Note: the PDK is modified. The flow below ran on IHP SG13G2 with a modified .lib file, in which the cells' delays, pin capacitances and power were randomly rescaled. The results are therefore not those of the original IHP SG13G2. The other PDK files (.lef, .gds, wire RC) are unchanged.

<file path="src/rtl/vga_timing_pkg.sv">
// Shared definitions for the VGA timing controller.
// Default 640x480@60 timing constants, the phase type used by both the
// horizontal and vertical phase FSMs, and a helper that decodes the phase
// implied by a raw counter value.
package vga_timing_pkg;

  localparam int H_ACTIVE_DEF = 640;
  localparam int H_FRONT_DEF  = 16;
  localparam int H_SYNC_DEF   = 96;
  localparam int H_BACK_DEF   = 48;
  localparam int V_ACTIVE_DEF = 480;
  localparam int V_FRONT_DEF  = 10;
  localparam int V_SYNC_DEF   = 2;
  localparam int V_BACK_DEF   = 33;

  typedef enum logic [1:0] {PH_ACT, PH_FP, PH_SYNC, PH_BP} phase_t;

  // Region a counter value falls in; anything past the sync window is back porch.
  function automatic phase_t phase_of(input int cnt, input int act, input int fp,
                                      input int sync);
    if (cnt < act)             return PH_ACT;
    if (cnt < act + fp)        return PH_FP;
    if (cnt < act + fp + sync) return PH_SYNC;
    return PH_BP;
  endfunction

endpackage

</file>
<file path="src/rtl/pixel_tick_gen.sv">
// Pixel-rate enable generator.
// Divides the system clock by CLK_DIV, producing a one-clock tick per pixel.
// Ports:
//   clock    in  system clock
//   reset_n  in  asynchronous active-low reset
//   enable   in  1 = count, 0 = hold the divider phase
//   tick     out one-clock pulse when the divider is in its last phase
module pixel_tick_gen #(
  parameter int CLK_DIV = 2
) (
  input  logic clock,
  input  logic reset_n,
  input  logic enable,
  output logic tick
);

  localparam int DW = (CLK_DIV > 1) ? $clog2(CLK_DIV) : 1;
  localparam logic [DW-1:0] LAST = DW'(CLK_DIV - 1);

  logic [DW-1:0] div_cnt;

  always_ff @(posedge clock or negedge reset_n) begin
    if (!reset_n) begin
      div_cnt <= '0;
    end else if (enable) begin
      // NOTE: state registers use non-blocking assignments so every flop
      // samples the pre-edge value, independent of statement order.
      div_cnt <= (div_cnt == LAST) ? '0 : div_cnt + DW'(1);
    end
  end

  // With CLK_DIV=1 the divider is always in its last phase, so the tick would
  // follow enable even while held in reset; reset_n keeps it quiet then.
  assign tick = enable && reset_n && (div_cnt == LAST);

endmodule

</file>
<file path="src/rtl/vga_timing_controller.sv">
// VGA timing controller.
// Generates horizontal/vertical sync, blanking, pixel coordinates and
// line/frame markers from a divided pixel-rate tick.
// Ports:
//   clock        in  system clock
//   reset_n      in  asynchronous active-low reset
//   enable       in  1 = run, 0 = freeze divider, counters and phases
//   pixel_tick   out one-clock pulse per pixel period
//   hsync/vsync  out sync levels, active at SYNC_POL
//   video_on     out both axes in the active region
//   pixel_x/y    out current column/row while video_on, else 0
//   line_start   out tick on the first pixel of a line
//   frame_start  out tick on the first pixel of a frame
module vga_timing_controller
  import vga_timing_pkg::*;
#(
  parameter int CLK_DIV  = 2,
  parameter int H_ACTIVE = H_ACTIVE_DEF,
  parameter int H_FRONT  = H_FRONT_DEF,
  parameter int H_SYNC   = H_SYNC_DEF,
  parameter int H_BACK   = H_BACK_DEF,
  parameter int V_ACTIVE = V_ACTIVE_DEF,
  parameter int V_FRONT  = V_FRONT_DEF,
  parameter int V_SYNC   = V_SYNC_DEF,
  parameter int V_BACK   = V_BACK_DEF,
  parameter bit SYNC_POL = 1'b0
) (
  input  logic       clock,
  input  logic       reset_n,
  input  logic       enable,
  output logic       pixel_tick,
  output logic       hsync,
  output logic       vsync,
  output logic       video_on,
  output logic [9:0] pixel_x,
  output logic [9:0] pixel_y,
  output logic       line_start,
  output logic       frame_start
);

  localparam int H_TOTAL = H_ACTIVE + H_FRONT + H_SYNC + H_BACK;
  localparam int V_TOTAL = V_ACTIVE + V_FRONT + V_SYNC + V_BACK;
  localparam int HW = $clog2(H_TOTAL);
  localparam int VW = $clog2(V_TOTAL);

  // Last count of each region; the phase FSM leaves the region on a tick here.
  localparam logic [HW-1:0] H_ACT_END  = HW'(H_ACTIVE - 1);
  localparam logic [HW-1:0] H_FP_END   = HW'(H_ACTIVE + H_FRONT - 1);
  localparam logic [HW-1:0] H_SYNC_END = HW'(H_ACTIVE + H_FRONT + H_SYNC - 1);
  localparam logic [HW-1:0] H_LAST     = HW'(H_TOTAL - 1);
  localparam logic [VW-1:0] V_ACT_END  = VW'(V_ACTIVE - 1);
  localparam logic [VW-1:0] V_FP_END   = VW'(V_ACTIVE + V_FRONT - 1);
  localparam logic [VW-1:0] V_SYNC_END = VW'(V_ACTIVE + V_FRONT + V_SYNC - 1);
  localparam logic [VW-1:0] V_LAST     = VW'(V_TOTAL - 1);

  logic [HW-1:0] h_cnt;
  logic [VW-1:0] v_cnt;
  phase_t        h_ph;
  phase_t        v_ph;
  logic          h_wrap;

  pixel_tick_gen #(.CLK_DIV(CLK_DIV)) u_tick (
    .clock  (clock),
    .reset_n(reset_n),
    .enable (enable),
    .tick   (pixel_tick)
  );

  assign h_wrap = pixel_tick && (h_cnt == H_LAST);

  // Horizontal counter and phase FSM share one register block so they can
  // never disagree about which tick moved them.
  always_ff @(posedge clock or negedge reset_n) begin
    if (!reset_n) begin
      h_cnt <= '0;
      h_ph  <= PH_ACT;
    end else if (pixel_tick) begin
      h_cnt <= (h_cnt == H_LAST) ? '0 : h_cnt + HW'(1);
      case (h_ph)
        PH_ACT:  if (h_cnt == H_ACT_END)  h_ph <= PH_FP;
        PH_FP:   if (h_cnt == H_FP_END)   h_ph <= PH_SYNC;
        PH_SYNC: if (h_cnt == H_SYNC_END) h_ph <= PH_BP;
        PH_BP:   if (h_cnt == H_LAST)     h_ph <= PH_ACT;
        default:                          h_ph <= PH_ACT;
      endcase
    end
  end

  // Vertical axis advances only when the horizontal counter wraps.
  always_ff @(posedge clock or negedge reset_n) begin
    if (!reset_n) begin
      v_cnt <= '0;
      v_ph  <= PH_ACT;
    end else if (h_wrap) begin
      v_cnt <= (v_cnt == V_LAST) ? '0 : v_cnt + VW'(1);
      case (v_ph)
        PH_ACT:  if (v_cnt == V_ACT_END)  v_ph <= PH_FP;
        PH_FP:   if (v_cnt == V_FP_END)   v_ph <= PH_SYNC;
        PH_SYNC: if (v_cnt == V_SYNC_END) v_ph <= PH_BP;
        PH_BP:   if (v_cnt == V_LAST)     v_ph <= PH_ACT;
        default:                          v_ph <= PH_ACT;
      endcase
    end
  end

  // Level outputs decode registered state only, so they move in the same
  // clock as the counters and never depend on enable.
  assign hsync       = (h_ph == PH_SYNC) ? SYNC_POL : ~SYNC_POL;
  assign vsync       = (v_ph == PH_SYNC) ? SYNC_POL : ~SYNC_POL;
  assign video_on    = (h_ph == PH_ACT) && (v_ph == PH_ACT);
  assign pixel_x     = video_on ? 10'(h_cnt) : 10'd0;
  assign pixel_y     = video_on ? 10'(v_cnt) : 10'd0;
  assign line_start  = pixel_tick && (h_cnt == '0);
  assign frame_start = line_start && (v_cnt == '0);

  // The FSMs duplicate information held in the counters; they must agree.
  a_h_phase: assert property (@(posedge clock) disable iff (!reset_n)
    h_ph == phase_of(int'(h_cnt), H_ACTIVE, H_FRONT, H_SYNC));
  a_v_phase: assert property (@(posedge clock) disable iff (!reset_n)
    v_ph == phase_of(int'(v_cnt), V_ACTIVE, V_FRONT, V_SYNC));

endmodule

</file>
<file path="config.mk">
export PLATFORM = ihp-sg13g2
export DESIGN_NAME = vga_timing_controller
export DESIGN_NICKNAME = d
export VERILOG_FILES = /design/src/rtl/vga_timing_pkg.sv /design/src/rtl/pixel_tick_gen.sv /design/src/rtl/vga_timing_controller.sv
export SDC_FILE = /design/constraint.sdc
export NUM_CORES = 1
export LEC_CHECK = 0
export BUFFER_PORTS_ARGS = -buffer_cell sg13g2_buf_1
export CORE_ASPECT_RATIO = 0.75
export CORE_MARGIN = 25
export CORE_UTILIZATION = 35
export CTS_CLUSTER_SIZE = 7
export DETAILED_ROUTE_END_ITERATION = 8
export LIB_FILES = /design/modified/sg13g2_stdcell_typ_1p20V_25C.lib
export PLACE_DENSITY = 0.6
export SKIP_CTS_REPAIR_TIMING = 1
export SLEW_MARGIN = 30
export SYNTH_ARGS = -nofsm -noshare
export SYNTH_HDL_FRONTEND = slang
export SYNTH_HIERARCHICAL = 1
export SYNTH_SLANG_ARGS = --single-unit
export TNS_END_PERCENT = 100
</file>
<file path="constraint.sdc">
create_clock -name clock -period 2.4 [get_ports clock]
set_input_delay 0 -clock clock [delete_from_list [all_inputs] [get_ports clock]]
set_output_delay 0 -clock clock [all_outputs]
set_load 0.01 [all_outputs]
</file>
<file path="ihp-sg13g2_excerpts/config.mk">
# Some lines of ihp-sg13g2/config.mk
# The design's config.mk overrides what is set with ?=.
export DONT_USE_CELLS += \
sg13g2_lgcp_1 \
sg13g2_sighold \
sg13g2_slgcp_1 \
sg13g2_dfrbp_2
export IO_PLACER_V ?= Metal2
export IO_PLACER_H ?= Metal3
export MIN_ROUTING_LAYER    ?= Metal2
export MAX_ROUTING_LAYER    ?= Metal5
</file>
<file path="ihp-sg13g2_excerpts/tech.lef">
# Some lines of ihp-sg13g2/lef/sg13g2_tech.lef
LAYER Metal1
  TYPE ROUTING ;
  DIRECTION HORIZONTAL ;
  PITCH 0.42 ;
  WIDTH 0.16 ;
END Metal1
LAYER Metal2
  TYPE ROUTING ;
  DIRECTION VERTICAL ;
  PITCH 0.48 ;
  WIDTH 0.20 ;
END Metal2
LAYER Metal3
  TYPE ROUTING ;
  DIRECTION HORIZONTAL ;
  PITCH 0.42 ;
  WIDTH 0.20 ;
END Metal3
LAYER Metal4
  TYPE ROUTING ;
  DIRECTION VERTICAL ;
  PITCH 0.48 ;
  WIDTH 0.20 ;
END Metal4
LAYER Metal5
  TYPE ROUTING ;
  DIRECTION HORIZONTAL ;
  PITCH 0.42 ;
  WIDTH 0.20 ;
END Metal5
# Some lines of ihp-sg13g2/lef/sg13g2_stdcell.lef
SITE CoreSite
  CLASS CORE ;
  SIZE 0.48 BY 3.78 ;
END CoreSite
</file>
<file path="ihp-sg13g2_excerpts/setRC.tcl">
# Some lines of ihp-sg13g2/setRC.tcl
# kohm/um and pF/um, for estimates until the routed wires are extracted.
set_layer_rc -layer Metal2 -resistance 2.53519E-03 -capacitance 1.69121E-04
set_layer_rc -layer Metal3 -resistance 1.54329E-03 -capacitance 1.82832E-04
set_layer_rc -layer Metal4 -resistance 6.31424E-04 -capacitance 1.66454E-04
set_layer_rc -layer Metal5 -resistance 6.84051E-04 -capacitance 8.57431E-05
set_wire_rc -signal -resistance 2.07259E-03 -capacitance 1.73072E-04
set_wire_rc -clock -resistance 2.48603E-03 -capacitance 1.44812E-04
</file>
<file path="ihp-sg13g2_excerpts/modified/cells.lib">
/* modified .lib (not the original values) */
/* Excerpt of the modified library that the flow read. It holds, for a selection of cell families,
   the type with the most total area after synthesis of run 1. It also covers part of the worst
   setup path after synthesis of run 1. Some of that path's arcs have their delay table, with only
   the index points near the path's slews and loads. Of an arc's conditions, only those that set its
   delay on the path are kept. Further tables are examples, with their first few index points only.
   Other cells, attributes and tables are omitted. */
/* /design/modified/sg13g2_stdcell_typ_1p20V_25C.lib (modified) */
library (sg13g2_stdcell_typ_1p20V_25C) {
  delay_model : table_lookup;
  capacitive_load_unit (1,pf);
  leakage_power_unit : "1pW";
  time_unit : "1ns";
  voltage_unit : "1V";
  nom_voltage : 1.2;
  power_lut_template (POWER_7x7ds1) {
    variable_1 : input_transition_time;
    variable_2 : total_output_net_capacitance;
  }
  lu_table_template (TIMING_DELAY_7x7ds1) {
    variable_1 : input_net_transition;
    variable_2 : total_output_net_capacitance;
  }
  power_lut_template (passive_POWER_7x1ds1) {
    variable_1 : input_transition_time;
  }
  cell (sg13g2_a21oi_1) {
    area : 9.072;
    cell_leakage_power : 82.4234;
    pin (Y) {
      direction : "output";
      function : "!((A1*A2)+B1)";
      max_capacitance : 0.3;
      timing () {
        related_pin : "A1";
        timing_sense : negative_unate;
        timing_type : combinational;
        cell_rise (TIMING_DELAY_7x7ds1) {
          index_1 ("0.0186, 0.0966");
          index_2 ("0.001, 0.0234, 0.039");
          values ( \
            "0.0417501, 0.159046, 0.239175", \
            "0.0646565, 0.187934, 0.268441" \
          );
        }
      }
    }
    pin (A1) {
      direction : "input";
      capacitance : 0.00286322;
    }
    pin (A2) {
      direction : "input";
      capacitance : 0.00289702;
    }
    pin (B1) {
      direction : "input";
      capacitance : 0.00273438;
    }
  }
  cell (sg13g2_and2_1) {
    area : 9.072;
    cell_leakage_power : 103.208;
    pin (X) {
      direction : "output";
      function : "(A*B)";
      max_capacitance : 0.3;
      internal_power () {
        related_pin : "B";
        rise_power (POWER_7x7ds1) {
          index_1 ("0.0186, 0.0966, 0.174");
          index_2 ("0.001, 0.0234, 0.039");
          values ( \
            "0.00731058, 0.00768711, 0.0076893", \
            "0.00707993, 0.00741699, 0.00750712", \
            "0.00703792, 0.00731889, 0.00735141" \
          );
        }
      }
    }
    pin (A) {
      direction : "input";
      capacitance : 0.0029748;
    }
    pin (B) {
      direction : "input";
      capacitance : 0.00296726;
    }
  }
  cell (sg13g2_and3_1) {
    area : 12.7008;
    pin (X) {
      direction : "output";
      function : "(A*B*C)";
      max_capacitance : 0.3;
      timing () {
        related_pin : "A";
        timing_sense : positive_unate;
        timing_type : combinational;
        cell_rise (TIMING_DELAY_7x7ds1) {
          index_1 ("0.0186, 0.0966");
          index_2 ("0.0234, 0.039, 0.0648");
          values ( \
            "0.157233, 0.198997, 0.267224", \
            "0.187927, 0.229966, 0.298189" \
          );
        }
      }
    }
    pin (A) {
      direction : "input";
      capacitance : 0.00296679;
    }
    pin (B) {
      direction : "input";
      capacitance : 0.00294186;
    }
    pin (C) {
      direction : "input";
      capacitance : 0.0029513;
    }
  }
  cell (sg13g2_buf_1) {
    area : 7.2576;
    cell_leakage_power : 101.492;
    pin (X) {
      direction : "output";
      function : "A";
      max_capacitance : 0.3;
      timing () {
        related_pin : "A";
        timing_sense : positive_unate;
        timing_type : combinational;
        cell_rise (TIMING_DELAY_7x7ds1) {
          index_1 ("0.0186, 0.0966, 0.174");
          index_2 ("0.001, 0.0234, 0.039");
          values ( \
            "0.0332996, 0.0772611, 0.106457", \
            "0.0555928, 0.0999828, 0.129226", \
            "0.069538, 0.114422, 0.14361" \
          );
        }
      }
    }
    pin (A) {
      direction : "input";
      capacitance : 0.00305558;
    }
  }
  cell (sg13g2_dfrbpq_1) {
    area : 48.9888;
    cell_leakage_power : 372.677;
    pin (Q) {
      direction : "output";
      function : "IQ";
      max_capacitance : 0.3;
      timing () {
        related_pin : "CLK";
        timing_sense : non_unate;
        timing_type : rising_edge;
        cell_rise (TIMING_DELAY_7x7ds1) {
          index_1 ("0.0186, 0.0966, 0.174");
          index_2 ("0.001, 0.0234, 0.039");
          values ( \
            "0.164128, 0.232634, 0.278116", \
            "0.203577, 0.272687, 0.318291", \
            "0.23053, 0.299513, 0.345105" \
          );
        }
      }
    }
    pin (CLK) {
      direction : "input";
      capacitance : 0.00276968;
      internal_power () {
        rise_power (passive_POWER_7x1ds1) {
          index_1 ("0.0186, 0.0966, 0.174");
          values ( \
            "0.00684902, 0.00660951, 0.00662588" \
          );
        }
      }
    }
    pin (D) {
      direction : "input";
      capacitance : 0.00141962;
    }
    pin (RESET_B) {
      direction : "input";
      capacitance : 0.00508666;
    }
    ff (IQ,IQN) {
      clear : "RESET_B'";
      clocked_on : "CLK";
      next_state : "D";
    }
  }
  cell (sg13g2_inv_1) {
    area : 5.4432;
    cell_leakage_power : 49.7725;
    pin (Y) {
      direction : "output";
      function : "!(A)";
      max_capacitance : 0.3;
      timing () {
        related_pin : "A";
        timing_sense : negative_unate;
        timing_type : combinational;
        cell_rise (TIMING_DELAY_7x7ds1) {
          index_1 ("0.0186, 0.0966");
          index_2 ("0.001, 0.0234");
          values ( \
            "0.0187139, 0.0772562", \
            "0.0362484, 0.115915" \
          );
        }
      }
    }
    pin (A) {
      direction : "input";
      capacitance : 0.0031542;
    }
  }
  cell (sg13g2_mux2_1) {
    area : 18.144;
    cell_leakage_power : 187.218;
    pin (X) {
      direction : "output";
      function : "(!S*A0)+(S*A1)";
      max_capacitance : 0.3;
      timing () {
        related_pin : "A0";
        timing_sense : positive_unate;
        timing_type : combinational;
        cell_rise (TIMING_DELAY_7x7ds1) {
          index_1 ("0.0186, 0.0966, 0.174");
          index_2 ("0.001, 0.0234, 0.039");
          values ( \
            "0.0699862, 0.132546, 0.171869", \
            "0.101446, 0.1643, 0.203709", \
            "0.122854, 0.1865, 0.226035" \
          );
        }
      }
    }
    pin (A0) {
      direction : "input";
      capacitance : 0.00264152;
    }
    pin (A1) {
      direction : "input";
      capacitance : 0.00274038;
    }
    pin (S) {
      direction : "input";
      capacitance : 0.00479779;
    }
  }
  cell (sg13g2_nand2_1) {
    area : 7.2576;
    cell_leakage_power : 83.683;
    pin (Y) {
      direction : "output";
      function : "!(A*B)";
      max_capacitance : 0.3;
    }
    pin (A) {
      direction : "input";
      capacitance : 0.00334768;
    }
    pin (B) {
      direction : "input";
      capacitance : 0.00345462;
    }
  }
  cell (sg13g2_nand4_1) {
    area : 10.8864;
    pin (Y) {
      direction : "output";
      function : "!(A*B*C*D)";
      max_capacitance : 0.3;
      timing () {
        related_pin : "D";
        timing_sense : negative_unate;
        timing_type : combinational;
        cell_fall (TIMING_DELAY_7x7ds1) {
          index_1 ("0.0966, 0.174, 0.3294");
          index_2 ("0.001, 0.0234, 0.039");
          values ( \
            "0.071804, 0.19139, 0.272511", \
            "0.08349, 0.206868, 0.288343", \
            "0.100643, 0.23365, 0.317174" \
          );
        }
      }
    }
    pin (A) {
      direction : "input";
      capacitance : 0.00333039;
    }
    pin (B) {
      direction : "input";
      capacitance : 0.00349199;
    }
    pin (C) {
      direction : "input";
      capacitance : 0.00351372;
    }
    pin (D) {
      direction : "input";
      capacitance : 0.00347923;
    }
  }
  cell (sg13g2_nor3_1) {
    area : 9.072;
    cell_leakage_power : 100.789;
    pin (Y) {
      direction : "output";
      function : "!(A+B+C)";
      max_capacitance : 0.3;
    }
    pin (A) {
      direction : "input";
      capacitance : 0.00406482;
    }
    pin (B) {
      direction : "input";
      capacitance : 0.00408005;
    }
    pin (C) {
      direction : "input";
      capacitance : 0.00391333;
    }
  }
  cell (sg13g2_nor4_2) {
    area : 21.7728;
    pin (Y) {
      direction : "output";
      function : "!(A+B+C+D)";
      max_capacitance : 0.6;
      timing () {
        related_pin : "A";
        timing_sense : negative_unate;
        timing_type : combinational;
        cell_rise (TIMING_DELAY_7x7ds1) {
          index_1 ("0.0186, 0.0966, 0.174");
          index_2 ("0.001, 0.0468");
          values ( \
            "0.0856271, 0.297308", \
            "0.105228, 0.317332", \
            "0.118052, 0.332374" \
          );
        }
      }
    }
    pin (A) {
      direction : "input";
      capacitance : 0.00777449;
    }
    pin (B) {
      direction : "input";
      capacitance : 0.00771817;
    }
    pin (C) {
      direction : "input";
      capacitance : 0.00765728;
    }
    pin (D) {
      direction : "input";
      capacitance : 0.00747086;
    }
  }
  cell (sg13g2_o21ai_1) {
    area : 9.072;
    cell_leakage_power : 121.574;
    pin (Y) {
      direction : "output";
      function : "!((A1+A2)*B1)";
      max_capacitance : 0.3;
      timing () {
        related_pin : "A1";
        timing_sense : negative_unate;
        timing_type : combinational;
        cell_rise (TIMING_DELAY_7x7ds1) {
          index_1 ("0.0186, 0.0966");
          index_2 ("0.001, 0.0234");
          values ( \
            "0.0401049, 0.134176", \
            "0.057209, 0.153619" \
          );
        }
      }
    }
    pin (A1) {
      direction : "input";
      capacitance : 0.00461902;
    }
    pin (A2) {
      direction : "input";
      capacitance : 0.00457662;
    }
    pin (B1) {
      direction : "input";
      capacitance : 0.00439719;
    }
  }
  cell (sg13g2_or4_1) {
    area : 14.5152;
    cell_leakage_power : 136.52;
    pin (X) {
      direction : "output";
      function : "(A+B+C+D)";
      max_capacitance : 0.3;
      timing () {
        related_pin : "A";
        timing_sense : positive_unate;
        timing_type : combinational;
        cell_rise (TIMING_DELAY_7x7ds1) {
          index_1 ("0.0186, 0.0966, 0.174");
          index_2 ("0.001, 0.0234, 0.039");
          values ( \
            "0.0560665, 0.113869, 0.150542", \
            "0.0918229, 0.149498, 0.186184", \
            "0.116531, 0.175231, 0.211784" \
          );
        }
      }
    }
    pin (A) {
      direction : "input";
      capacitance : 0.00354535;
    }
    pin (B) {
      direction : "input";
      capacitance : 0.0034211;
    }
    pin (C) {
      direction : "input";
      capacitance : 0.00337621;
    }
    pin (D) {
      direction : "input";
      capacitance : 0.00326374;
    }
  }
  cell (sg13g2_xnor2_1) {
    area : 14.5152;
    cell_leakage_power : 198.662;
    pin (Y) {
      direction : "output";
      function : "!(A^B)";
      max_capacitance : 0.3;
      internal_power () {
        related_pin : "B";
        rise_power (POWER_7x7ds1) {
          index_1 ("0.0186, 0.0966");
          index_2 ("0.001, 0.0234");
          values ( \
            "0.00413642, 0.00411923", \
            "0.00396108, 0.00404306" \
          );
        }
      }
    }
    pin (A) {
      direction : "input";
      capacitance : 0.00500339;
    }
    pin (B) {
      direction : "input";
      capacitance : 0.0045286;
    }
  }
  cell (sg13g2_xor2_1) {
    area : 14.5152;
    pin (X) {
      direction : "output";
      function : "(A^B)";
      max_capacitance : 0.3;
      timing () {
        related_pin : "B";
        timing_sense : positive_unate;
        timing_type : combinational;
        when : "!A";
        cell_rise (TIMING_DELAY_7x7ds1) {
          index_1 ("0.0186, 0.0966");
          index_2 ("0.001, 0.0234");
          values ( \
            "0.0688701, 0.187079", \
            "0.0976819, 0.217889" \
          );
        }
      }
    }
    pin (A) {
      direction : "input";
      capacitance : 0.00511329;
    }
    pin (B) {
      direction : "input";
      capacitance : 0.00457069;
    }
  }
}
</file>
The following results are with the modified .lib, not the original.
Yosys cells after proc, flatten, opt, wreduce, memory -nomap -nowiden
Index checks and enable logic that the tools add are counted.
{"block": "totals", "wordCells": 59, "out_inout_bits": 26, "inputBits": 3, "register_bits": 25}
{"block": "classes", "n_mux": 17, "eq_ne": 22, "reduce_logical": 12, "add_sub_neg": 3}
{"operator": "$eq 10x10->1 const B", "count": 5}
{"operator": "$mux 10", "count": 4}
{"operator": "$eq 10x9->1 const B", "count": 3}
{"operator": "$add 10x1->10 const B", "count": 2}
{"operator": "$logic_not 10->1", "count": 2}
{"operator": "$mux 2", "count": 8}
{"operator": "$ne 2x2->1 const B", "count": 8}
{"operator": "$pmux 2 s4", "count": 2}
{"operator": "$reduce_and 5->1", "count": 2}
{"operator": "$eq 2x2->1 const B", "count": 4}
{"operator": "$logic_and 1x1->1", "count": 6}
{"operator": "$eq 2x1->1 const B", "count": 2}
{"operator": "$logic_not 2->1", "count": 2}
{"operator": "$mux 1", "count": 3}
{"operator": "$add 1x1->1 const B", "count": 1}

Logic depth before layout (Yosys ltp)
Gate-level depths: netlist of run 1.
{"block": "depth", "depth_word": 4, "depth_mapped": 7, "mapped_depth_nobuf": 6}

Cells and area by module
Netlist of run 1, hierarchy kept.
{"mod": "vga_timing_controller", "cells_per_inst": 157, "area_per_inst_um2": 2525.6, "n_inst": 1, "seq_area_each_um2": 1175.7}
{"mod": "pixel_tick_gen", "cells_per_inst": 3, "area_per_inst_um2": 76.2, "n_inst": 1, "seq_area_each_um2": 49.0}

Worst setup path before layout of run 1
OpenSTA, ideal clock, no wires.
{"block": "synth_path", "path_type": "reg2reg", "start": "register u_tick.div_cnt", "end": "register v_cnt[8]", "arrival_ns": 1.103, "period_less_slack_ns": 1.232, "path_buffers": 0, "path_stages_with_launch": 7, "slack_ns": 1.168, "setup_time_ns": 0.129, "path_cell_list": "dfrbpq_1 > and3_1 > nand4_1 > nor4_2 > and3_2 > and3_1 > xor2_1"}
{"block": "synth_via", "elab_chain_len": 2}
{"element": "start, declared", "line": "pixel_tick_gen.sv:20", "source": "logic [DW-1:0] div_cnt;"}
{"element": "start signal, assigned", "line": "pixel_tick_gen.sv:28", "source": "div_cnt <= (div_cnt == LAST) ? '0 : div_cnt + DW'(1);"}
{"element": "$logic_and 1x1->1", "line": "pixel_tick_gen.sv:34", "source": "assign tick = enable && reset_n && (div_cnt == LAST);"}
{"element": "named net pixel_tick", "line": "vga_timing_controller.sv:31", "source": "output logic pixel_tick,"}
{"element": "$logic_and 1x1->1", "line": "vga_timing_controller.sv:69", "source": "assign h_wrap = pixel_tick && (h_cnt == H_LAST);"}
{"element": "end signal, assigned", "line": "vga_timing_controller.sv:95", "source": "v_cnt <= (v_cnt == V_LAST) ? '0 : v_cnt + VW'(1);"}
{"element": "end, declared", "line": "vga_timing_controller.sv:57", "source": "logic [VW-1:0] v_cnt;"}
The timed path passes the listed nets, and every way through them passes these cells.
A chain may end at the register's enable or synchronous reset.

Worst setup path in the final report of run 1
{"block": "layout_path", "start": "register u_tick.div_cnt", "end": "register v_cnt[8]"}
{"block": "layout_via", "elab_chain_len": 2}
{"element": "$logic_and 1x1->1", "line": "pixel_tick_gen.sv:34"}
{"element": "$logic_and 1x1->1", "line": "vga_timing_controller.sv:69"}
Every way passes these cells.

Use of the excerpt's cells after synthesis of run 1
{"lib_cell": "dfrbpq_1", "count": 25, "area_um2": 1224.7}
{"lib_cell": "and2_1", "count": 24, "area_um2": 217.7}
{"lib_cell": "xnor2_1", "count": 10, "area_um2": 145.2}
{"lib_cell": "nand2_1", "count": 19, "area_um2": 137.9}
{"lib_cell": "o21ai_1", "count": 12, "area_um2": 108.9}
{"lib_cell": "xor2_1", "count": 5, "area_um2": 72.6}
{"lib_cell": "nand4_1", "count": 6, "area_um2": 65.3}
{"lib_cell": "nor3_1", "count": 6, "area_um2": 54.4}
{"lib_cell": "and3_1", "count": 4, "area_um2": 50.8}
{"lib_cell": "a21oi_1", "count": 5, "area_um2": 45.4}
{"lib_cell": "nor4_2", "count": 2, "area_um2": 43.5}
{"lib_cell": "or4_1", "count": 2, "area_um2": 29.0}
{"lib_cell": "buf_1", "count": 3, "area_um2": 21.8}
{"lib_cell": "mux2_1", "count": 1, "area_um2": 18.1}
{"lib_cell": "inv_1", "count": 1, "area_um2": 5.4}
{"lib_cell": "other types (12)", "count": 35, "area_um2": 361.0}
{"lib_cell": "all cells", "count": 160, "area_um2": 2601.8}

Worst setup path after synthesis of run 1, arc by arc
OpenSTA, ideal clock, no wires.
{"block": "synth_path_start", "path_type": "reg2reg", "launch_clk_at_ns": 0.0000}
{"lib_cell": "dfrbpq_1", "arc": "CLK -> Q", "edges": "rise -> rise", "input_transition_ns": 0.0000, "fanout": 2, "load_pF": 0.0081, "arc_delay_ns": 0.1765}
{"lib_cell": "and3_1", "arc": "A -> X", "edges": "rise -> rise", "input_transition_ns": 0.0468, "fanout": 11, "load_pF": 0.0464, "arc_delay_ns": 0.2297}
{"lib_cell": "nand4_1", "arc": "D -> Y", "edges": "rise -> fall", "input_transition_ns": 0.1895, "fanout": 4, "load_pF": 0.0206, "arc_delay_ns": 0.1942}
{"lib_cell": "nor4_2", "arc": "A -> Y", "edges": "fall -> rise", "input_transition_ns": 0.1716, "fanout": 2, "load_pF": 0.0061, "arc_delay_ns": 0.1415}
{"lib_cell": "and3_2", "arc": "B -> X", "edges": "rise -> rise", "input_transition_ns": 0.0918, "fanout": 3, "load_pF": 0.0112, "arc_delay_ns": 0.1630}
{"lib_cell": "and3_1", "arc": "C -> X", "edges": "rise -> rise", "input_transition_ns": 0.0482, "fanout": 1, "load_pF": 0.0046, "arc_delay_ns": 0.1200}
{"lib_cell": "xor2_1", "arc": "B -> X", "edges": "rise -> rise", "input_transition_ns": 0.0384, "fanout": 1, "load_pF": 0.0014, "arc_delay_ns": 0.0783}
{"block": "synth_path_end", "arrival_ns": 1.1033, "required_time_ns": 2.2712, "slack_ns": 1.1679}

The following results are with the modified .lib, not the original.
==> results of run 1 <==
[final cells by class]
cell class                      count  area, µm²  share of cell area
Inverter                            1       5.44             0.00184
Clock buffer                        8       94.3              0.0319
Sequential cell                    25       1220               0.414
Multi-Input combinational cell    131       1350               0.456
Timing Repair Buffer               39        283              0.0957
[layer usage]
| metal | wire, µm | share of wire | GRT usage | vias to the layer above |
|---|---|---|---|---|
| Metal3 | 2470 | 0.46 | 0.0670 | 26 |
| Metal2 | 2810 | 0.52 | 0.103 | 572 |
| Metal5 | 0 | 0 | 0 | - |
| Metal1 | - | - | - | 669 |
| Metal4 | 122 | 0.023 | 0.00146 | 0 |
[placed cells by master, fill, tap and decap left out, types with 3 or more instances in the layout]
master / Yosys / final
buf_1: 3 / 42
dfrbpq_1: 25 / 25
and2_1: 24 / 24
nand2_1: 19 / 19
o21ai_1: 12 / 12
xnor2_1: 10 / 10
nor3_1: 6 / 6
nand4_1: 6 / 6
nand3_1: 6 / 6
nor2_1: 5 / 5
xor2_1: 5 / 5
a21oi_1: 5 / 5
buf_4: 0 / 5
nor4_1: 4 / 4
nand2b_1: 4 / 4
and4_1: 4 / 4
and3_1: 4 / 4
a21o_1: 3 / 3
[kinds of logic after synthesis]
logic type,after synthesis
and+or+nand+nor,93
AOI/OAI and AO/OA,22
xor gates and xnor gates,15
muxes,1
DFF,25
buffers and inverters,4
[Yosys cell counts (5+ instances only)]
cell type   n
dfrbpq_1   25
and2_1     24
nand2_1    19
o21ai_1    12
xnor2_1    10
nand3_1     6
nand4_1     6
nor3_1      6
a21oi_1     5
nor2_1      5
xor2_1      5
[where the power goes]
| group | total [mW] | internal [mW] | switching [mW] |
|---|---|---|---|
| Combinational | 0.0925 | 0.0363 | 0.0562 |
| Clock | 0.167 | 0.0677 | 0.0994 |
| Sequential | 0.437 | 0.390 | 0.0470 |
[worst paths after layout]
kind                                        to            from  slack (ns)
worst max register to register        v_cnt[8]  u_tick/div_cnt        1.07
worst max-delay path                  v_cnt[8]  u_tick/div_cnt        1.07
max in group asynchronous       u_tick/div_cnt         reset_n        2.02
worst min-delay path            u_tick/div_cnt          enable       0.003
min in group asynchronous             v_cnt[7]         reset_n        0.09
worst min register to register  u_tick/div_cnt  u_tick/div_cnt        0.29
[flip-flops by register name (all words and copies together) (netlist names)]
register,cells
v_cnt,10
u_tick/div_cnt,1
h_cnt,10
h_ph,2
v_ph,2
[metrics by stage]
stage               instances  worst slack [ns]
floorplan                 160              1.17
global placement          196              1.14
detailed placement        196              1.08
CTS                       204              1.07
global route              204             0.963
finish                    204              1.07
==> results.md, run 1 <==
* Status: finished, final reports clean
* I/O pins at 29
* Share of cells above drive strength 1 at 0.0441
* Die W at 150 µm
* Xor-xnor portion of the synthesized cell area at 0.0837
* Hold_ws at approximately 0.0027 ns
* Max stage delay on crit path at between 0.2 and 0.25 ns
* Cell Area, Placed at 2860 µm²
* Synthesis Warnings at 4
* Critical Path Start Type: register
* Main combinational cell family by area after synthesis: simple AND/OR/NAND/NOR gates
* Pleak at 168 nW
* Port-buffer cells at 28
* CTS buffer count at 5
* Library cells used by synthesis at 27
* Dominant cell type by area after synthesis: dfrbpq_1
* Initial antenna violation count at 0
* Worst Path Arrival at ~1.3 ns
* Post-Synthesis Net Count at 163
* Syn Area/Cell at 16.3 µm²
* Dominant cell type by count on the critical path: and3_1
* Setup Crit Path Kind: reg -> reg
* Final Net Count at 206
* Initial core utilization at 0.366
* Ys flop type: dfrbpq_1
* DRC Markers at 0
* Iteration count of the initial detailed-routing pass at 4
* Hold Path Class: in -> reg
* Vias in the first global route at 1304
* Compound-cell area share of the yosys netlist at 0.0823
* Final setup vio count at 0
* GRT Util Overall at 0.0419
* DIE HEIGHT at 125 µm
* CP Depth at 6
* Max FO, Critical Path at 6
* DRT antenna net count at 0
* WL/cell at 26.5 µm
* Fin crit share at 0.556
* Mux cell area share after synthesis at 0.00697
* Area Overhead vs Synth at 13.7%
* Sink Count at 25
* Hpwl dp at just over 4000 µm
* Drt via density at ~6.2
* Clock Path Buffers at 2
* First-pass GRT wire length at 8730 µm
* Simple-gate share of the synthesized area at 0.346
* Seq/Total Area, Yosys at 0.471
* Area contributors post-synth: dfrbpq_1 47%, and2_1 8.4%, xnor2_1 5.6%
* Synth Register Bits at 25
* Utilization after layout at 0.416
* Hold Crit Depth at 2
* Yosys top cell area share at 0.471
* Fmax at 0.750 GHz
* Total number of vias at around 1.3k
* Slew headroom at 0.878
* Total wire length at 5400 µm
* Worst Max-Slew Pin Slew at 0.305 ns
* Antenna fix cells at 0
* Syn Inst Count at 160
* Max-fanout violation count at 0
* RSZ-0062 raised after global routing: no
* Filler Cell Count at roughly 450
* Critical path's top delay family: simple AND/OR/NAND/NOR gates
* CTS tree: done
* Setup TNS at 0 ns
* DIE AREA at 18600 µm²
* Peak supply drop at 1.87 mV
* Endpoint class of the critical path: register
* Fin Clk Skew at 0.00587 ns
* Slew Viols, Final at 0
* Clock transition at path regs at 0.03 ns
* CP Buf/Inv Count at 0
* Num rows at 19
* Cell Pwr Density at 236 nW/µm²
* GR Overflow Total at 0
* Reg2reg path depth at 6
* Clk Latency, worst-skew pair at 0.13 ns
* Gpl congestion at approximately 0.54
* Final Hold Vio Count at 0
* Initial DRC count at 93
* Tapcells at 0
* Largest net degree at the start of global routing at 9
* Core Region at 7100 µm²
* Minimum clock period at about 1.3 ns
* Max Cap Viol at 0
* Crit-path cells: and3_1 > nand4_1 > nor4_2 > and3_2 > and3_1 > xor2_1
* Overall Power at approximately 700 µW
* H-tree levels at 2
* Design area at 2960 µm²
* Critical path's slowest cell: nand4_1
* Worst Path Required at ~2.4 ns
* CTS root buf: buf_4
* Post-Syn Area at 2600 µm²
No activity file was read; power rests on OpenSTA's default activity.
==> inputs of run 2 (changes only) <==
--- a/config.mk
+++ b/config.mk
@@ -5,6 +5,7 @@
 export SDC_FILE = /design/constraint.sdc
 export NUM_CORES = 1
 export LEC_CHECK = 0
+export ABC_AREA = 1
 export BUFFER_PORTS_ARGS = -buffer_cell sg13g2_buf_1
 export CORE_ASPECT_RATIO = 0.75
 export CORE_MARGIN = 25
@@ -12,7 +13,7 @@
 export CTS_CLUSTER_SIZE = 7
 export DETAILED_ROUTE_END_ITERATION = 8
 export LIB_FILES = /design/modified/sg13g2_stdcell_typ_1p20V_25C.lib
-export PLACE_DENSITY = 0.6
+export PLACE_DENSITY = 0.61
 export SKIP_CTS_REPAIR_TIMING = 1
 export SLEW_MARGIN = 30
 export SYNTH_ARGS = -nofsm -noshare
==> constraint.sdc (replaced) <==
create_clock -name clock -period 1.22 [get_ports clock]
set_input_delay 0 -clock clock [delete_from_list [all_inputs] [get_ports clock]]
set_output_delay 0 -clock clock [all_outputs]
set_load 0.01 [all_outputs]
The following results are with the modified .lib, not the original.
==> results.md, run 2 <==
* Dominant cell type by count on the critical path: buf_1
* WL/cell at 19.8 µm (-25%)
* Synth Register Bits at 25 (unchanged)
* Fin crit share at 0.829
* Yosys top cell area share at 0.419 (-0.0517)
* Top post-synthesis cells by count: 56 x nand2_1, 32 x nor2_1, 31 x inv_1, 25 x dfrbpq_1, 18 x nand3_1
* Initial DRC count at 105 (+13%)
* GR Overflow Total at 0 (unchanged)
* Share of cells above drive strength 1 at 0.0809 (+0.0368)
* DIE AREA at 20100 µm² (+7.7%)
* Clock Path Buffers at 2 (unchanged)
* CP startpoint: u_tick/div_cnt
* HP Start: enable
* Die W at 156 µm (+4.0%)
* Sink Count at 25 (unchanged)
* Post-Synthesis Net Count at 234 (+44%)
* Pleak at 187 nW (+12%)
* H-tree levels at 2 (unchanged)
* Setup Crit Path Kind: reg -> out
* Fin Clk Skew at 0.00163 ns (-0.00424 ns)
* Max FO, Critical Path at 8 (+2)
* Total number of vias at 1469 (+16%)
* Cell Pwr Density at 386 nW/µm² (+64%)
* Dominant cell type by area after synthesis: dfrbpq_1
* Peak supply drop at 3.40 mV (+82%)
* Crit-path cells: nand2_2 > nor2b_2 > buf_1 > nand3_1 > nor4_1 > and2_1 > buf_1
* Initial antenna violation count at 0 (unchanged)
* Synthesis Warnings at 4 (unchanged)
* CTS tree: done
* Post-Syn Area at 2920 µm² (+12%)
* Reg-to-Reg End: v_cnt[3]
* Non-filler instance count after layout at 272 (+33%)
* Max Cap Viol at 0 (unchanged)
* Slew Viols, Final at 0 (unchanged)
* First-pass GRT wire length at 8800 µm (+0.83%)
* I/O pins at 29 (unchanged)
* Hpwl dp at 4520 µm (+8.8%)
* Setup TNS at 0 ns (unchanged)
* Antenna fix cells at 0 (unchanged)
* DP Cell Count at 264 (+35%)
* Worst Max-Slew Pin Slew at 0.200 ns (-0.105 ns)
* DRT antenna net count at 0 (unchanged)
* Fmax at roughly 0.99 GHz
* Minimum clock period at 1.01 ns
* Library cells used by synthesis at 26 (-3.7%)
* RSZ-0062 raised after global routing: no
* CP endpoint: frame_start
* R2R setup slack at 0.22 ns (-0.85 ns)
* DRC Markers at 0 (unchanged)
* Final setup vio count at 0 (unchanged)
* Syn Inst Count at 231 (+44%)
* Most frequent cells in the layout: 56 x nand2_1, 40 x buf_1, 32 x nor2_1
* Tapcells at 0 (unchanged)
* Worst Path Required at 1.22 ns (-1.18 ns)
* Max-fanout violation count at 0 (unchanged)
* Critical Path Start Type: register
* Most common cell after layout, fill and taps aside: nand2_1
* Endpoint class of the critical path: output port
* Filler Cell Count at 528 (+18%)
* Critical path's slowest cell: dfrbpq_1
* Reg2reg path depth at 7 (+1)
* Largest regs: h_cnt x10, v_cnt x10
* Seq/Total Area, Yosys at 0.419 (-0.0517)
* Area contributors post-synth: dfrbpq_1 42%, nand2_1 14%, nor2_1 7.9%
* Syn Area/Cell at 12.7 µm² (-22%)
* Final Hold Vio Count at 0 (unchanged)
* Ys flop type: dfrbpq_1
* Max stage delay on crit path at 0.23 ns (+0.02 ns)
* Area Overhead vs Synth at 11.1%
* Slew headroom at 0.920 (+0.0418)
* DIE HEIGHT at 129 µm (+3.6%)
* Register area at 1220 µm² (unchanged)
* Vias in the first global route at 1547 (+19%)
* Gpl congestion at 0.501 (-6.5%)
* Total wire length at 5380 µm (-0.41%)
* Initial core utilization at 0.369 (+0.00312)
* Most common cell in the netlist: nand2_1
* CTS buffer count at 5 (unchanged)
* GRT Util Overall at 0.0395 (-0.00239)
* Status: finished, final reports clean
* Worst R2R Start: h_cnt[7]
* Clock transition at path regs at 0.03 ns (about the same)
* Num rows at 20 (+1)
* Port-buffer cells at 28 (unchanged)
* Hold Path Class: in -> reg
* Core Region at 7910 µm² (+11%)
* Final Net Count at 274 (+33%)
* Largest net degree at the start of global routing at 9 (unchanged)
* CTS root buf: buf_4
* Worst Path Arrival at 1.01 ns (-0.33 ns)
* Iteration count of the initial detailed-routing pass at 4 (unchanged)
* Drt via density at 5.40 (-13%)
* Clk Latency, worst-skew pair at 0.13 ns (about the same)
* Multi-input logic area at 1470 µm² (+8.6%)
[run 2: cell types whose count changed after synthesis, sizes merged, moves of 4 or more]
cell / previous run / this run
o21ai: 12 / 8
inv: 1 / 34
and2: 25 / 2
and4: 4 / 0
and3: 5 / 0
nand2: 19 / 62
nor2b: 2 / 8
nand3: 6 / 18
nor4: 6 / 2
xor2: 5 / 1
nor2: 5 / 37
[run 2: worst min-delay path by stage]
stage                           endpoint  slack (ns)  cells after the start
after floorplan               pixel_tick        0.05                      2
after global placement    u_tick/div_cnt        0.15                      3
after detailed placement  u_tick/div_cnt        0.15                      3
after CTS                 u_tick/div_cnt       0.004                      3
after global routing      u_tick/div_cnt       0.005                      3
final                     u_tick/div_cnt       0.009                      3
[run 2: logic make-up (layout without fill, tap and decap cells)]
group,count (synthesis),after routing,synth area share
AO/OA/AOI/OAI,12,12,0.0391
XOR/XNOR,9,9,0.0447
buffers and inverters,38,79,0.0795
flip-flops,25,25,0.419
AND/OR/NAND/NOR,147,147,0.418
[run 2: worst max-delay path: cells and delay by family, from the launching register on]
kind          cells  cell delay, ns
simple gates      5            0.45
flops             1            0.23
buf+inv           2            0.19
[run 2: per-layer routing]
metal	wire length, µm	vias up	share of wire	global-route usage
Metal3	2600	16	0.48	0.0680
Metal5	0	-	0	0
Metal2	2690	641	0.50	0.0930
Metal4	80	0	0.015	0
Metal1	-	812	-	-
[run 2: per-stage QoR]
step / area (µm²) / worst slack, ns / power, mW / hold WS [ns] / util
after detailed placement: 3150 / 0.225 / 0.937 / 0.149 / 0.399
final: 3250 / 0.209 / 1.25 / 0.00877 / 0.411
after global routing: 3250 / 0.0659 / 1.33 / 0.00476 / 0.411
after global placement: 3150 / 0.252 / 0.940 / 0.151 / 0.399
after CTS: 3250 / 0.184 / 1.27 / 0.00426 / 0.411
after floorplan: 2920 / 0.320 / 0.889 / 0.0453 / -
[run 2: where the power goes]
part / internal (mW) / switching, mW / total (mW)
clock network: 0.133 / 0.189 / 0.323
logic: 0.0362 / 0.115 / 0.151
registers: 0.730 / 0.0494 / 0.779
total: 0.899 / 0.354 / 1.25
[run 2: final cells by class]
type / count / share of cell area
multi-input combinational: 168 / 0.451
inverter: 34 / 0.0598
timing repair buffer: 37 / 0.0827
clock buffer: 8 / 0.0291
sequential: 25 / 0.377
==> inputs of run 3 (changes only) <==
==> constraint.sdc (replaced) <==
create_clock -name clock -period 0.8 [get_ports clock]
set_input_delay 0 -clock clock [delete_from_list [all_inputs] [get_ports clock]]
set_output_delay 0 -clock clock [all_outputs]
set_load 0.01 [all_outputs]
The following results are with the modified .lib, not the original.
==> results.md, run 3 (synthesized netlist as in run 2, its figures left out) <==
* Status: complete, but fails checks
* Failing checks: negative setup slack
* Drt via density at 5.00 (-7.5%)
* Max FO, Critical Path at 3 (-5)
* Iteration count of the initial detailed-routing pass at 4 (unchanged)
* Final Net Count at 340 (+24%)
* WL/cell at 18.9 µm (-4.3%)
* Peak supply drop at 9.20 mV (+170%)
* Slew Viols, Final at 0 (unchanged)
* CP Buf/Inv Count at 2 (unchanged)
* Worst Max-Slew Pin Slew at 0.144 ns (-0.0563 ns)
* Worst Path Arrival at 0.90 ns (-0.11 ns)
* GR peak layer: Metal2
* CTS root buf: buf_4
* Port-buffer cells at 28 (unchanged)
* Die W at 156 µm (unchanged)
* Vias in the first global route at 1722 (+11%)
* Multi-input logic area at 1580 µm² (+7.5%)
* Final WS setup at -0.0868 ns (-0.296 ns)
* Largest regs: h_cnt x10, v_cnt x10
* R2R setup slack at -0.09 ns (-0.31 ns)
* CTS tree: done
* Initial DRC count at 72 (-31%)
* Worst Path Required at 0.81 ns (-0.41 ns)
* Final setup vio count at 19 (+19)
* CTS buffer count at 5 (unchanged)
* Total wire length at 6390 µm (+19%)
* Most common cell after layout, fill and taps aside: buf_1
* Sink Count at 25 (unchanged)
* Endpoint class of the critical path: register
* DIE AREA at 20100 µm² (unchanged)
* DRT antenna net count at 0 (unchanged)
* DRC Markers at 0 (unchanged)
* Num rows at 20 (unchanged)
* DIE HEIGHT at 129 µm (unchanged)
* Hpwl dp at 5100 µm (+13%)
* Core Region at 7910 µm² (unchanged)
* Critical Path Start Type: register
* Initial antenna violation count at 0 (unchanged)
* Antenna fix cells at 0 (unchanged)
* RSZ-0062 raised after global routing: yes
* Overall Power at 2.08 mW (+66%)
* GRT Util Overall at 0.0439 (+0.00439)
* First-pass GRT wire length at 9950 µm (+13%)
* Initial core utilization at 0.369 (unchanged)
* Largest net degree at the start of global routing at 9 (unchanged)
* Hold Path Class: in -> reg
* Hold_ws at 0.0148 ns (+0.00601 ns)
* Gpl congestion at 0.489 (-2.4%)
* GR Layer Usage Metal3 at 0.0792 (+0.0112)
* Area Overhead vs Synth at 35.1%
* Share of cells above drive strength 1 at 0.263 (+0.182)
* Fin crit share at 1.11
* Metal4 usage at 0 (unchanged)
* Max-fanout violation count at 0 (unchanged)
* Cell Pwr Density at 528 nW/µm² (+37%)
* Max stage delay on crit path at 0.20 ns (-0.03 ns)
* Tapcells at 0 (unchanged)
* GR Overflow Total at 0 (unchanged)
* Total number of vias at 1689 (+15%)
* Slew headroom at 0.943 (+0.0225)
* Clock transition at path regs at 0.03 ns (about the same)
* Pleak at 169 nW (-9.9%)
* H-tree levels at 2 (unchanged)
* GR Util Metal2 at 0.0984 (+0.00542)
* Crit-path cells: nand2_2 > buf_2 > nor2_2 > nand3_1 > nor2_2 > buf_2 > nand2_2 > nor2_2 > nand2_2 > nand2_1 > nand2_1
* Fin Clk Skew at 0.00101 ns (-0.000614 ns)
* Final Hold Vio Count at 0 (unchanged)
* Critical path's top delay family: simple AND/OR/NAND/NOR gates
* Filler Cell Count at 508 (-3.8%)
* Most frequent cells in the layout: 83 x buf_1, 43 x nand2_1, 26 x nor2_1
* Setup Crit Path Kind: reg -> reg
* Clk Latency, worst-skew pair at 0.13 ns (about the same)
* Max Cap Viol at 0 (unchanged)
* Register area at 1240 µm² (+1.6%)
* Clock Path Buffers at 2 (unchanged)
* Critical path's slowest cell: dfrbpq_2
* I/O pins at 29 (unchanged)
* Minimum clock period at around 0.9 ns
* Setup TNS at -0.732 ns (-0.732 ns)
* Fmax at roughly 1.1 GHz
-- run 3: cell count changes in the layout (fill, tap and decap cells not counted), moves of 11 or more --
cell / before / now
buf_1: 40 / 83
buf_2: 0 / 18
dfrbpq_1: 25 / 14
dfrbpq_2: 0 / 11
nand2_1: 56 / 43
nand2_2: 6 / 19
-- run 3: path summary, 6_finish.rpt --
path                           from             end  depth (start not counted)
hold / removal               enable  u_tick/div_cnt                          3
min in group asynchronous   reset_n        v_cnt[3]                          2
max in group asynchronous   reset_n        h_cnt[4]                          5
hold reg to reg             v_ph[1]         v_ph[1]                          2
setup reg to reg           h_cnt[3]         v_ph[0]                         11
setup / recovery           h_cnt[3]         v_ph[0]                         11
-- run 3: power by group --
group          internal [mW]  total [mW]  switching (mW)
logic                  0.131       0.413           0.283
registers               1.13        1.18          0.0563
clock network          0.203       0.489           0.286
total                   1.46        2.08           0.625
-- run 3: tightest hold or removal path, cell delays in order --
cell and delay, ns:
buf_1 0.06, nand2_2 0.02, nand2_1 0.03
-- run 3: area by class of cell --
type	instances	share of cell area
Timing Repair Buffer	103	0.209
Sequential cell	25	0.315
Inverter	34	0.0528
Clock buffer	8	0.0239
Multi-Input combinational cell	168	0.399
-- run 3: per-stage QoR --
stage	cell area [µm²]	instances	setup slack, ns	utilization
floorplan	2960	231	-0.0759	-
global placement	3560	317	-0.0425	0.450
detailed placement	3560	317	-0.0650	0.450
CTS	3660	325	-0.160	0.462
global route	3950	338	-0.162	0.499
finish	3950	338	-0.0868	0.499
-- run 3: per-layer routing --
metal	wire, µm	vias up
Metal5	0	-
Metal4	78	0
Metal3	2970	23
Metal2	3340	721
Metal1	-	945
